$ cat config.mk
export PLATFORM = ihp-sg13g2
export DESIGN_NAME = fifo_uart_tx
export DESIGN_NICKNAME = d
export VERILOG_FILES = /design/src/rtl/fifo_uart_tx_pkg.sv /design/src/rtl/fifo_uart_tx_bit_timer.sv /design/src/rtl/fifo_uart_tx.sv
export SDC_FILE = /design/constraint.sdc
export NUM_CORES = 1
export LEC_CHECK = 0
export BUFFER_PORTS_ARGS = -buffer_cell sg13g2_buf_2
export CAP_MARGIN = 20
export CORE_MARGIN = 20
export CORE_UTILIZATION = 57
export DETAILED_ROUTE_END_ITERATION = 16
export PLACE_DENSITY = 0.87
export SLEW_MARGIN = 30
export SYNTH_ARGS = -nofsm -noshare
export SYNTH_HDL_FRONTEND = slang
export SYNTH_SLANG_ARGS = --single-unit
$ cat constraint.sdc
create_clock -name clk -period 1.45 [get_ports clk]
set_clock_uncertainty 0.1 [all_clocks]
set_input_delay 0.2175 -clock clk [delete_from_list [all_inputs] [get_ports clk]]
set_output_delay 0.2175 -clock clk [all_outputs]
set_load 0.005 [all_outputs]
$ cat src/rtl/fifo_uart_tx_pkg.sv
// Shared constants for the FIFO-fed UART transmitter: FSM state encoding
// and parity-type values.
package fifo_uart_tx_pkg;

  localparam logic [2:0] ST_IDLE   = 3'd0;
  localparam logic [2:0] ST_START  = 3'd1;
  localparam logic [2:0] ST_DATA   = 3'd2;
  localparam logic [2:0] ST_PARITY = 3'd3;
  localparam logic [2:0] ST_STOP   = 3'd4;

  localparam logic PAR_EVEN = 1'b0;
  localparam logic PAR_ODD  = 1'b1;

endpackage

$ cat src/rtl/fifo_uart_tx_bit_timer.sv
// Bit-period timer: counts 0..CLKS_PER_BIT-1 and flags the last cycle of
// every serial bit; held at zero while clear is high.
module tx_bit_timer #(
  parameter int CLKS_PER_BIT = 16
) (
  input  logic clk,
  input  logic rst_n,
  input  logic clear,
  output logic bit_done
);

  localparam int CW = (CLKS_PER_BIT > 1) ? $clog2(CLKS_PER_BIT) : 1;
  localparam logic [CW-1:0] LAST = CW'(CLKS_PER_BIT - 1);

  logic [CW-1:0] cnt;

  always_ff @(posedge clk or negedge rst_n) begin
    if (!rst_n) begin
      cnt <= '0;
    end else if (clear || bit_done) begin
      cnt <= '0;
    end else begin
      cnt <= cnt + 1'b1;
    end
  end

  assign bit_done = (cnt == LAST);

endmodule

$ cat src/rtl/fifo_uart_tx.sv
// UART transmitter draining the read side of the async FIFO: pops a word
// whenever one is available and sends start, data LSB-first, parity, stop.
module fifo_uart_tx
  import fifo_uart_tx_pkg::*;
#(
  parameter int DATA_WIDTH   = 8,
  parameter int CLKS_PER_BIT = 16
) (
  input  logic                  clk,
  input  logic                  rst_n,
  input  logic                  fifo_empty,
  input  logic [DATA_WIDTH-1:0] fifo_rd_data,
  output logic                  fifo_r_inc,
  input  logic                  par_en,
  input  logic                  par_typ,
  output logic                  tx_out,
  output logic                  busy
);

  localparam int IW = $clog2(DATA_WIDTH) + 1;
  localparam logic [IW-1:0] LAST_BIT = IW'(DATA_WIDTH - 1);

  logic [2:0]            state;
  logic [DATA_WIDTH-1:0] shift;
  logic [IW-1:0]         bit_idx;
  logic                  par_en_q;
  logic                  par_bit;
  logic                  bit_done;
  logic                  capture;

  tx_bit_timer #(
    .CLKS_PER_BIT(CLKS_PER_BIT)
  ) u_timer (
    .clk     (clk),
    .rst_n   (rst_n),
    .clear   (state == ST_IDLE),
    .bit_done(bit_done)
  );

  // A word is taken from IDLE or on the final stop cycle, so frames chain
  // with no idle gap; reset gating keeps the pop strobe quiet in reset.
  assign capture    = ((state == ST_IDLE) || ((state == ST_STOP) && bit_done)) && !fifo_empty;
  assign fifo_r_inc = capture && rst_n;

  always_ff @(posedge clk or negedge rst_n) begin
    if (!rst_n) begin
      state    <= ST_IDLE;
      shift    <= '0;
      bit_idx  <= '0;
      par_en_q <= 1'b0;
      par_bit  <= 1'b0;
      tx_out   <= 1'b1;
      busy     <= 1'b0;
    end else if (capture) begin
      state    <= ST_START;
      shift    <= fifo_rd_data;
      bit_idx  <= '0;
      par_en_q <= par_en;
      par_bit  <= (^fifo_rd_data) ^ (par_typ == PAR_ODD);
      tx_out   <= 1'b0;
      busy     <= 1'b1;
    end else if (bit_done) begin
      case (state)
        ST_START: begin
          state  <= ST_DATA;
          tx_out <= shift[0];
        end
        ST_DATA: begin
          if (bit_idx == LAST_BIT) begin
            if (par_en_q) begin
              state  <= ST_PARITY;
              tx_out <= par_bit;
            end else begin
              state  <= ST_STOP;
              tx_out <= 1'b1;
            end
          end else begin
            // The line is registered, so it takes the bit that moves into
            // position 0 on this same shift.
            shift   <= shift >> 1;
            tx_out  <= shift[1];
            bit_idx <= bit_idx + 1'b1;
          end
        end
        ST_PARITY: begin
          state  <= ST_STOP;
          tx_out <= 1'b1;
        end
        ST_STOP: begin
          state  <= ST_IDLE;
          tx_out <= 1'b1;
          busy   <= 1'b0;
        end
        default: begin
          state  <= ST_IDLE;
          tx_out <= 1'b1;
          busy   <= 1'b0;
        end
      endcase
    end
  end

endmodule

==> flow_metrics.env, run 1 <==
export IMPL_rows=16
export IMPL_worstReg2RegEnd="shift[0]"
export IMPL_avgViaCountPerCell=6.23
export IMPL_fin_nets=165
export IMPL_period_share=0.934
export IMPL_drv_cap=0
export IMPL_grt_usage=0.0529
export IMPL_rr_worst_depth=7
export IMPL_crit_fanout=8
export IMPL_place_gp_congestion=0.504
export IMPL_routed_via_count=941
export IMPL_fin_util=0.658
export IMPL_wl_metal2_microns=1970
export IMPL_hold_ws_ns=0.0885
export IMPL_taps=0
export IMPL_synth_cells=123
export IMPL_grt_pass1_wl_microns=6130
export IMPL_antenna_found_initial=0
export IMPL_startpoint="state[1]"
export IMPL_cp_arrival_ns=1.04
export IMPL_grt_max_degree=9
export IMPL_endpoint_kind="output pin"
export IMPL_ios=16
export IMPL_core_sq_mm=0.00380
export IMPL_die_x_microns=103
export IMPL_crit_type="reg -> out"
export IMPL_drtPass1Iterations=4
export IMPL_route_metal3_wl_microns=1620
export IMPL_cts_root_buf="buf_2"
export IMPL_crit_path_end="fifo_r_inc"
export IMPL_max_slew_margin=0.905
export IMPL_clkPwrFrac=0.097
export IMPL_drt_total_wl_microns=3650
export IMPL_worstMarginPinSlew_ns=0.238
export IMPL_hold_violations=0
export IMPL_r2r_start="u_timer.cnt[2]"
export IMPL_final_area_sq_mm=0.00250
export IMPL_internal_power_uw=1600
export IMPL_cts_buffers=5
export IMPL_grt_pass1_vias=1035
export IMPL_swShare=0.245
export IMPL_drc=0
export IMPL_dp_hpwl_microns=2800
export IMPL_initial_core_util=0.601
export IMPL_ant_nets=0
export IMPL_ys_ff_latch=23
export IMPL_cts_max_level=2
export IMPL_clock_sinks=23
export IMPL_drv_slew=0
export IMPL_layout_commonest_cell="buf_2"
export IMPL_wire_per_inst_microns=24.2
export IMPL_portBuffers=15
export IMPL_path_clk_slew_ns=0.06
export IMPL_clock_latency_ns=0.21
export IMPL_syn2layout_area_growth_pct=9.52
export IMPL_synth_nets=136
export IMPL_irDropWorstVdd_uv=14900
export IMPL_power_uw=2120
export IMPL_synth_cell_type_count=25
export IMPL_outcome="completed"
export IMPL_avgSynthCellArea_sq_um=18.6
export IMPL_yosys_area_top_type_share=0.493
export IMPL_reg2reg_slack_ns=0.12
export IMPL_hp_class="in -> reg"
export IMPL_synth_top_cell_by_area="dfrbpq_1"
export IMPL_period_minus_slack_ns=1.35
export IMPL_die_h_microns=103
export IMPL_drt_iter0_markers=86
export IMPL_seqPwrFrac=0.614
export IMPL_yosysWarnings=1
export IMPL_mostFrequentLayoutCells="22 x buf_2, 21 x dfrbpq_1, 16 x mux2_1"
export IMPL_yosysSeqAreaShare=0.493
export IMPL_p_leak_uw=0.0931
export IMPL_drive_above_1_share=0.199
export IMPL_fmaxAchievable_ghz=0.739
export IMPL_clockBufferDepth=2
export IMPL_n_antenna_cell=0
export IMPL_p_sw_uw=518
export IMPL_start_kind="flip-flop"
export IMPL_syn_area_sq_mm=0.00229
export IMPL_wl_metal4_microns=68
export IMPL_placed_area_sq_mm=0.00241
export IMPL_cts_tree="done"
export IMPL_crit_required_ns=1.13
export IMPL_synth_area_leaders="dfrbpq_1 49%, mux2_1 13%, xnor2_1 5.7%"
export IMPL_drv_fanout=0
export IMPL_ctsHoldBuffers=0
export IMPL_p_per_area_mw_per_mm2=845
export IMPL_grt_overflow_total=0
export IMPL_p_comb_frac=0.289
export IMPL_die_area_sq_mm=0.0107
export IMPL_setup_violations_final=0
-- state kept, by name, summed over array words and instances, names as in the netlist --
signal and count:
bit_idx 4, busy 1, par_bit 1, par_en_q 1
shift 8, state 3, tx_out 1, u_timer.cnt 4
-- how the worst min path moves through the flow --
stage	start	end	slack, ns	cells after the start
floorplan	bit_idx[3]	bit_idx[3]	0.15	2
global placement	bit_idx[3]	bit_idx[3]	0.16	2
detailed placement	bit_idx[3]	bit_idx[3]	0.18	2
CTS	fifo_rd_data[7]	shift[7]	0.09	3
global route	par_en	par_en_q	0.09	2
finish	fifo_rd_data[7]	shift[7]	0.09	3
-- worst max-delay path, stage by stage (launching register included) --
cell and delay, ns:
dfrbpq_1 0.23, or3_1 0.22, a21oi_2 0.10, buf_4 0.13, and2_1 0.09, buf_2 0.07
-- stage by stage --
step | TNS (ns) | worst slack, ns | cells
after floorplan | 0 | 0.264 | 123
after global placement | 0 | 0.182 | 143
after detailed placement | 0 | 0.0996 | 143
after CTS | 0 | 0.0259 | 150
after global routing | -0.00587 | -0.00587 | 151
final | 0 | 0.0960 | 151
-- power by group through the flow --
stage | Sequential (uW) | Combinational (uW) | Clock (uW)
CTS | 1300 | 582 | 210
floorplan | 1280 | 491 | 0
global placement | 1300 | 547 | 0
detailed placement | 1310 | 573 | 0
global route | 1320 | 672 | 231
finish | 1300 | 611 | 205
-- logic make-up after synthesis --
| kind of cell | after synthesis | share of synthesized area |
|---|---|---|
| flops | 23 | 0.493 |
| simple gates | 41 | 0.160 |
| mux | 16 | 0.127 |
| buf+inv | 10 | 0.0532 |
| compound gates | 19 | 0.0786 |
| xor+xnor | 14 | 0.0889 |
-- repair_timing --
item                       4_1_cts  5_1_grt
pin swaps                        1        3
setup buffers                    1        1
setup endpoints to repair        1        8
resized for setup                1        4
-- Yosys cell counts, drive strengths merged --
master	instances
buf	6
and4	1
nor2	12
nand3	3
a22oi	1
o21ai	9
mux2	16
a21oi	9
nand2	6
nand3b	1
or2	2
or3	1
xnor2	9
xor2	5
nand4	3
and2	3
nor3	1
nor2b	3
dfrbpq	23
nand2b	5
inv	4
-- routing by layer --
layer | share of wire | vias to the layer above | track usage
Metal5 | 0 | - | 0
Metal4 | 0.019 | 0 | 0
Metal3 | 0.44 | 13 | 0.0808
Metal2 | 0.54 | 436 | 0.138
Metal1 | - | 492 | -
-- final cells by class --
| cell class | count | area, sq um |
|---|---|---|
| Clock buffer | 5 | 45.4 |
| Clock inverter | 1 | 5.44 |
| Inverter | 4 | 21.8 |
| Sequential cell | 23 | 1130 |
| Timing Repair Buffer | 28 | 258 |
| Fill cell | 198 | 1300 |
| Multi-Input combinational cell | 90 | 1040 |
Note: power is estimated with default switching activity, not from simulation.
==> run 2, diff against run 1 <==
--- a/config.mk
+++ b/config.mk
@@ -7,10 +7,13 @@
 export LEC_CHECK = 0
 export BUFFER_PORTS_ARGS = -buffer_cell sg13g2_buf_2
 export CAP_MARGIN = 20
+export CELL_PAD_IN_SITES_DETAIL_PLACEMENT = 1
+export CELL_PAD_IN_SITES_GLOBAL_PLACEMENT = 1
+export CORE_ASPECT_RATIO = 0.9
 export CORE_MARGIN = 20
-export CORE_UTILIZATION = 57
+export CORE_UTILIZATION = 47
 export DETAILED_ROUTE_END_ITERATION = 16
-export PLACE_DENSITY = 0.87
+export PLACE_DENSITY = 0.88
 export SLEW_MARGIN = 30
 export SYNTH_ARGS = -nofsm -noshare
 export SYNTH_HDL_FRONTEND = slang
==> run 2 against run 1 <==
Flip-flop and latch count stayed put. Utilization is 8.0 points lower. First-iteration DRC count is 5.8% lower. Register-to-register slack hardly changed. Sequential power hardly changed. Sequential share of layout area is 0.98 points lower. Final cell count is 1.3% higher. Clock power is 32% higher. Critical endpoint unchanged. Largest cell class unchanged. Largest power group unchanged. Highest routed layer unchanged.
==> flow_metrics.env, run 2 (synthesized netlist as in run 1, its figures left out) <==
export IMPL_die_x_microns=114
export IMPL_drv_cap=0
export IMPL_clock_sinks=23
export IMPL_grt_max_degree=9
export IMPL_hold_violations=0
export IMPL_n_antenna_cell=0
export IMPL_core_sq_mm=0.00441
export IMPL_drc=0
export IMPL_routed_via_count=955
export IMPL_top_usage_layer="Metal2"
export IMPL_worstMarginPinSlew_ns=0.298
export IMPL_mostFrequentLayoutCells="23 x dfrbpq_1, 17 x buf_2, 16 x mux2_1"
export IMPL_crit_type="reg -> out"
export IMPL_ant_nets=0
export IMPL_start_kind="flip-flop"
export IMPL_ios=16
export IMPL_crit_fanout=8
export IMPL_endpoint_kind="output pin"
export IMPL_period_share=0.946
export IMPL_clockBufferDepth=2
export IMPL_setup_violations_final=0
export IMPL_portBuffers=15
export IMPL_layout_commonest_cell="dfrbpq_1"
export IMPL_crit_required_ns=1.13
export IMPL_gr_usage_metal3=0.0718
export IMPL_hp_class="in -> reg"
export IMPL_place_gp_congestion=0.504
export IMPL_antenna_found_initial=0
export IMPL_drive_above_1_share=0.183
export IMPL_drt_iter0_markers=81
export IMPL_max_slew_margin=0.881
export IMPL_largest_register="shift"
export IMPL_irDropWorstVdd_uv=3390
export IMPL_fmaxAchievable_ghz=0.729
export IMPL_cts_tree="done"
export IMPL_die_h_microns=106
export IMPL_clkPwrFrac=0.123
export IMPL_rsz0062_at_grt="false"
export IMPL_grt_pass1_vias=1020
export IMPL_drt_total_wl_microns=4170
export IMPL_grt_overflow_total=0
export IMPL_outcome="completed"
export IMPL_wire_per_inst_microns=27.3
export IMPL_p_comb_frac=0.286
export IMPL_cp_arrival_ns=1.05
export IMPL_p_per_area_mw_per_mm2=867
export IMPL_die_area_sq_mm=0.0121
export IMPL_initial_core_util=0.518
export IMPL_largest_reg_flops=8
export IMPL_avgViaCountPerCell=6.24
export IMPL_fin_nets=167
export IMPL_path_clk_slew_ns=0.05
export IMPL_rows=16
export IMPL_drv_fanout=0
export IMPL_p_sw_uw=549
export IMPL_grt_usage=0.0531
export IMPL_p_leak_uw=0.114
export IMPL_taps=0
export IMPL_multi_input_comb_area_sq_mm=0.00104
export IMPL_internal_power_uw=1660
export IMPL_swShare=0.248
export IMPL_reg_top3="shift x8, bit_idx x4, u_timer.cnt x4"
export IMPL_grt_pass1_wl_microns=6710
export IMPL_period_minus_slack_ns=1.37
export IMPL_seqPwrFrac=0.591
export IMPL_register_area_sq_mm=0.00113
export IMPL_gr_usage_metal4=0
export IMPL_cts_root_buf="buf_4"
export IMPL_nFillCells=293
export IMPL_cts_max_level=2
export IMPL_grt_util_metal2=0.151
export IMPL_ctsHoldBuffers=0
export IMPL_setup_tns_ns=0
export IMPL_power_uw=2210
export IMPL_cts_buffers=5
export IMPL_dp_hpwl_microns=3160
export IMPL_clock_latency_ns=0.19
export IMPL_drtPass1Iterations=4
export IMPL_syn2layout_area_growth_pct=11.6
export IMPL_drv_slew=0
[run 2: per-stage QoR]
step	cell area [sq um]	instances	hold slack, ns	util	worst slack (ns)
finish	2550	153	0.0952	0.578	0.0787
global route	2550	153	0.102	0.578	0.00154
global placement	2420	145	0.161	0.548	0.132
floorplan	2290	123	0.152	-	0.264
CTS	2500	151	0.0879	0.567	0.00943
detailed placement	2420	145	0.173	0.548	0.0397
[run 2: worst max-delay path: stages (launching register included)]
cell and delay (ns):
dfrbpq_1 0.23, nand4_1 0.12, buf_2 0.11, a21oi_2 0.12, buf_8 0.12, and2_1 0.09
buf_2 0.07
[run 2: cell type report]
class,instances,share of cell area
inverters,4,0.00853
clock inverters,1,0.00213
repair buffers,30,0.110
clock buffers,5,0.0284
flip-flops and latches,23,0.442
multi-input cells,90,0.409
[run 2: routing by layer]
layer,wire length [microns],up-vias,part of all wire
Metal5,0,-,0
Metal4,56,0,0.013
Metal3,1730,6,0.41
Metal2,2380,451,0.57
Metal1,-,498,-
[run 2: power groups by stage]
stage / Clock, uW / Combinational [uW] / Sequential, uW
finish: 271 / 632 / 1310
global route: 304 / 702 / 1320
CTS: 279 / 603 / 1310
detailed placement: 0 / 597 / 1320
global placement: 0 / 558 / 1300
floorplan: 0 / 491 / 1280
[run 2: final timing paths]
kind	start	endpoint	slack [ns]	cells past startpoint
setup / recovery	u_timer.cnt[1]	fifo_r_inc	0.08	6
hold / removal	fifo_rd_data[7]	shift[7]	0.1	3
setup reg to reg	u_timer.cnt[1]	shift[6]	0.13	8
hold reg to reg	bit_idx[3]	bit_idx[3]	0.19	2
max in group asynchronous	rst_n	u_timer.cnt[0]	0.79	2
min in group asynchronous	rst_n	par_en_q	0.16	1
[run 2: timing repair]
action,CTS,global route
pin swaps,1,2
endpoints found under the setup margin,1,8
setup buffers,0,2
gates resized for setup,2,2
hold endpoints to repair,0,0
==> run 3, diff against run 2 <==
--- a/config.mk
+++ b/config.mk
@@ -11,10 +11,11 @@
 export CELL_PAD_IN_SITES_GLOBAL_PLACEMENT = 1
 export CORE_ASPECT_RATIO = 0.9
 export CORE_MARGIN = 20
-export CORE_UTILIZATION = 47
+export CORE_UTILIZATION = 46
 export DETAILED_ROUTE_END_ITERATION = 16
-export PLACE_DENSITY = 0.88
+export PLACE_DENSITY = 0.87
 export SLEW_MARGIN = 30
 export SYNTH_ARGS = -nofsm -noshare
 export SYNTH_HDL_FRONTEND = slang
+export SYNTH_HIERARCHICAL = 1
 export SYNTH_SLANG_ARGS = --single-unit
==> run 3 against run 2 <==
Non-clock buffer count shrank 3. Worst hold slack better by 0.020 ns. Utilization down 2.0 points. Largest power group unchanged. Via count decreased by 3.5%. Critical endpoint unchanged. Clock power fell by 4%.
==> flow_metrics.env, run 3 <==
export IMPL_clockBufferDepth=2
export IMPL_hold_violations=0
export IMPL_slowest_stage="dfrbpq_1"
export IMPL_ys_flop_type="dfrbpq_1"
export IMPL_outcome="completed"
export IMPL_syn_area_sq_mm=0.00216
export IMPL_period_share=0.941
export IMPL_p_sw_uw=368
export IMPL_drc=0
export IMPL_p_comb_frac=0.187
export IMPL_avgSynthCellArea_sq_um=18.0
export IMPL_drive_above_1_share=0.195
export IMPL_hp_class="in -> reg"
export IMPL_cts_root_buf="buf_4"
export IMPL_ant_nets=0
export IMPL_ios=16
export IMPL_die_area_sq_mm=0.0118
export IMPL_max_slew_margin=0.903
export IMPL_irDropWorstVdd_uv=4460
export IMPL_drv_fanout=0
export IMPL_reg2reg_slack_ns=0.13
export IMPL_holdPathStages=3
export IMPL_worstReg2RegEnd="state[0]"
export IMPL_ys_ff_latch=23
export IMPL_synth_cells=120
export IMPL_setup_slack_ns=0.0859
export IMPL_wire_per_inst_microns=25.8
export IMPL_crit_fanout=3
export IMPL_cpMostUsedCell="nor2_2"
export IMPL_synth_cell_type_count=24
export IMPL_cts_buffers=5
export IMPL_clock_latency_ns=0.19
export IMPL_grt_usage=0.0500
export IMPL_grt_max_degree=9
export IMPL_crit_required_ns=1.13
export IMPL_swShare=0.211
export IMPL_worstMarginPinSlew_ns=0.243
export IMPL_drt_total_wl_microns=3840
export IMPL_worstHoldEndpoint="shift[7]"
export IMPL_largest_register="shift"
export IMPL_cts_max_level=2
export IMPL_synth_area_leaders="dfrbpq_1 52%, mux2_1 8.4%, xnor2_1 5.4%"
export IMPL_layout_commonest_cell="dfrbpq_1"
export IMPL_fin_nets=163
export IMPL_clock_sinks=23
export IMPL_grt_util_metal2=0.136
export IMPL_cts_tree="done"
export IMPL_path_clk_slew_ns=0.04
export IMPL_synth_common_cells="23 x dfrbpq_1, 15 x nor2_1, 10 x inv_1, 10 x mux2_1"
export IMPL_n_antenna_cell=0
export IMPL_syn2layout_area_growth_pct=12.0
export IMPL_clkPwrFrac=0.150
export IMPL_reg_top3="shift x8, bit_idx x4, u_timer/cnt x4"
export IMPL_grt_overflow_total=0
export IMPL_avgViaCountPerCell=6.19
export IMPL_setup_violations_final=0
export IMPL_cp_arrival_ns=1.05
export IMPL_gr_usage_metal3=0.0715
export IMPL_die_x_microns=112
export IMPL_crit_chain="nand3_1, nor2_2, nand2b_2, nand2_1, nor2_2, and2_1, buf_2"
export IMPL_p_leak_uw=0.115
export IMPL_yosysWarnings=4
export IMPL_core_sq_mm=0.00433
export IMPL_synth_nets=133
export IMPL_antenna_found_initial=0
export IMPL_rr_worst_depth=7
export IMPL_internal_power_uw=1370
export IMPL_routed_via_count=922
export IMPL_wl_metal2_microns=2190
export IMPL_drv_slew=0
export IMPL_die_h_microns=105
export IMPL_fin_util=0.558
export IMPL_hold_ws_ns=0.115
export IMPL_fmaxAchievable_ghz=0.733
export IMPL_drv_cap=0
export IMPL_yosysSeqAreaShare=0.523
export IMPL_period_minus_slack_ns=1.36
export IMPL_seqPwrFrac=0.663
export IMPL_hp_start="fifo_rd_data[7]"
export IMPL_yosys_area_top_type_share=0.523
export IMPL_portBuffers=15
export IMPL_wl_metal4_microns=52
export IMPL_power_uw=1740
export IMPL_place_ws_ns=0.0615
export IMPL_start_kind="flip-flop"
export IMPL_dp_hpwl_microns=3000
export IMPL_grt_pass1_vias=971
export IMPL_r2r_start="u_timer/cnt[1]"
export IMPL_grt_pass1_wl_microns=6260
export IMPL_setup_tns_ns=0
export IMPL_cp_slowest_stage_delay_ns=0.21
export IMPL_drt_iter0_markers=65
export IMPL_ctsHoldBuffers=0
export IMPL_route_metal3_wl_microns=1600
export IMPL_gr_usage_metal4=0.00167
export IMPL_taps=0
export IMPL_crit_type="reg -> out"
export IMPL_drtPass1Iterations=4
export IMPL_largest_reg_flops=8
export IMPL_mostFrequentLayoutCells="22 x dfrbpq_1, 17 x buf_2, 13 x nor2_1"
export IMPL_top_usage_layer="Metal2"
export IMPL_endpoint_kind="output pin"
export IMPL_initial_core_util=0.498
export IMPL_rows=16
export IMPL_place_gp_congestion=0.491
export IMPL_synth_most_common_cell="dfrbpq_1"
export IMPL_p_per_area_mw_per_mm2=722
export IMPL_synth_top_cell_by_area="dfrbpq_1"
## run 3: through the flow
stage | cell area (sq um) | cells
after floorplan | 2160 | 120
after global placement | 2310 | 141
after detailed placement | 2310 | 141
after CTS | 2390 | 147
after global routing | 2410 | 149
final | 2410 | 149
## run 3: routing by layer
layer / vias to the layer above / part of all wire
Metal1: 477 / -
Metal2: 436 / 0.57
Metal3: 9 / 0.42
Metal4: 0 / 0.014
Metal5: - / 0
## run 3: final cells by class
cell class | count | area (sq um)
inverters | 10 | 54.4
repair buffers | 27 | 227
flip-flops and latches | 23 | 1130
clock buffers | 5 | 72.6
multi-input cells | 83 | 927
clock inverters | 1 | 5.44
fillers | 297 | 1910
## run 3: how the worst max path moves through the flow
stage,start,end,slack [ns],cells after the start
6_report,u_timer/cnt[1],fifo_r_inc,0.09,7
5_1_grt,u_timer/cnt[1],fifo_r_inc,-0.02,7
4_1_cts,u_timer/cnt[0],fifo_r_inc,0.003,7
3_5_place_dp,u_timer/cnt[0],shift[3],0.06,7
3_3_place_gp,u_timer/cnt[0],par_bit,0.12,7
2_1_floorplan,u_timer/cnt[0],state[0],0.12,8
## run 3: what timing repair did
action	4_1_cts	5_1_grt
setup endpoints to repair	1	14
setup buffers	0	2
resized for setup	1	4
pin swaps	0	2
## run 3: kinds of logic after synthesis
kind of cell / synth area share
multiplexers: 0.0842
buffers and inverters: 0.0530
flip-flops: 0.523
AO/OA/AOI/OAI: 0.0740
AND/OR/NAND/NOR: 0.178
XOR/XNOR: 0.0876
## run 3: power groups by stage
stage	logic, uW	clock network (uW)	registers, uW
after global routing	367	293	1170
after global placement	307	0	1150
after floorplan	244	0	1140
after CTS	325	270	1160
final	325	261	1160
after detailed placement	320	0	1160
## run 3: critical path: cells and delay by family (launching register included)
family | cells | cell delay [ns]
simple gates | 6 | 0.58
buf+inv | 1 | 0.07
flops | 1 | 0.21
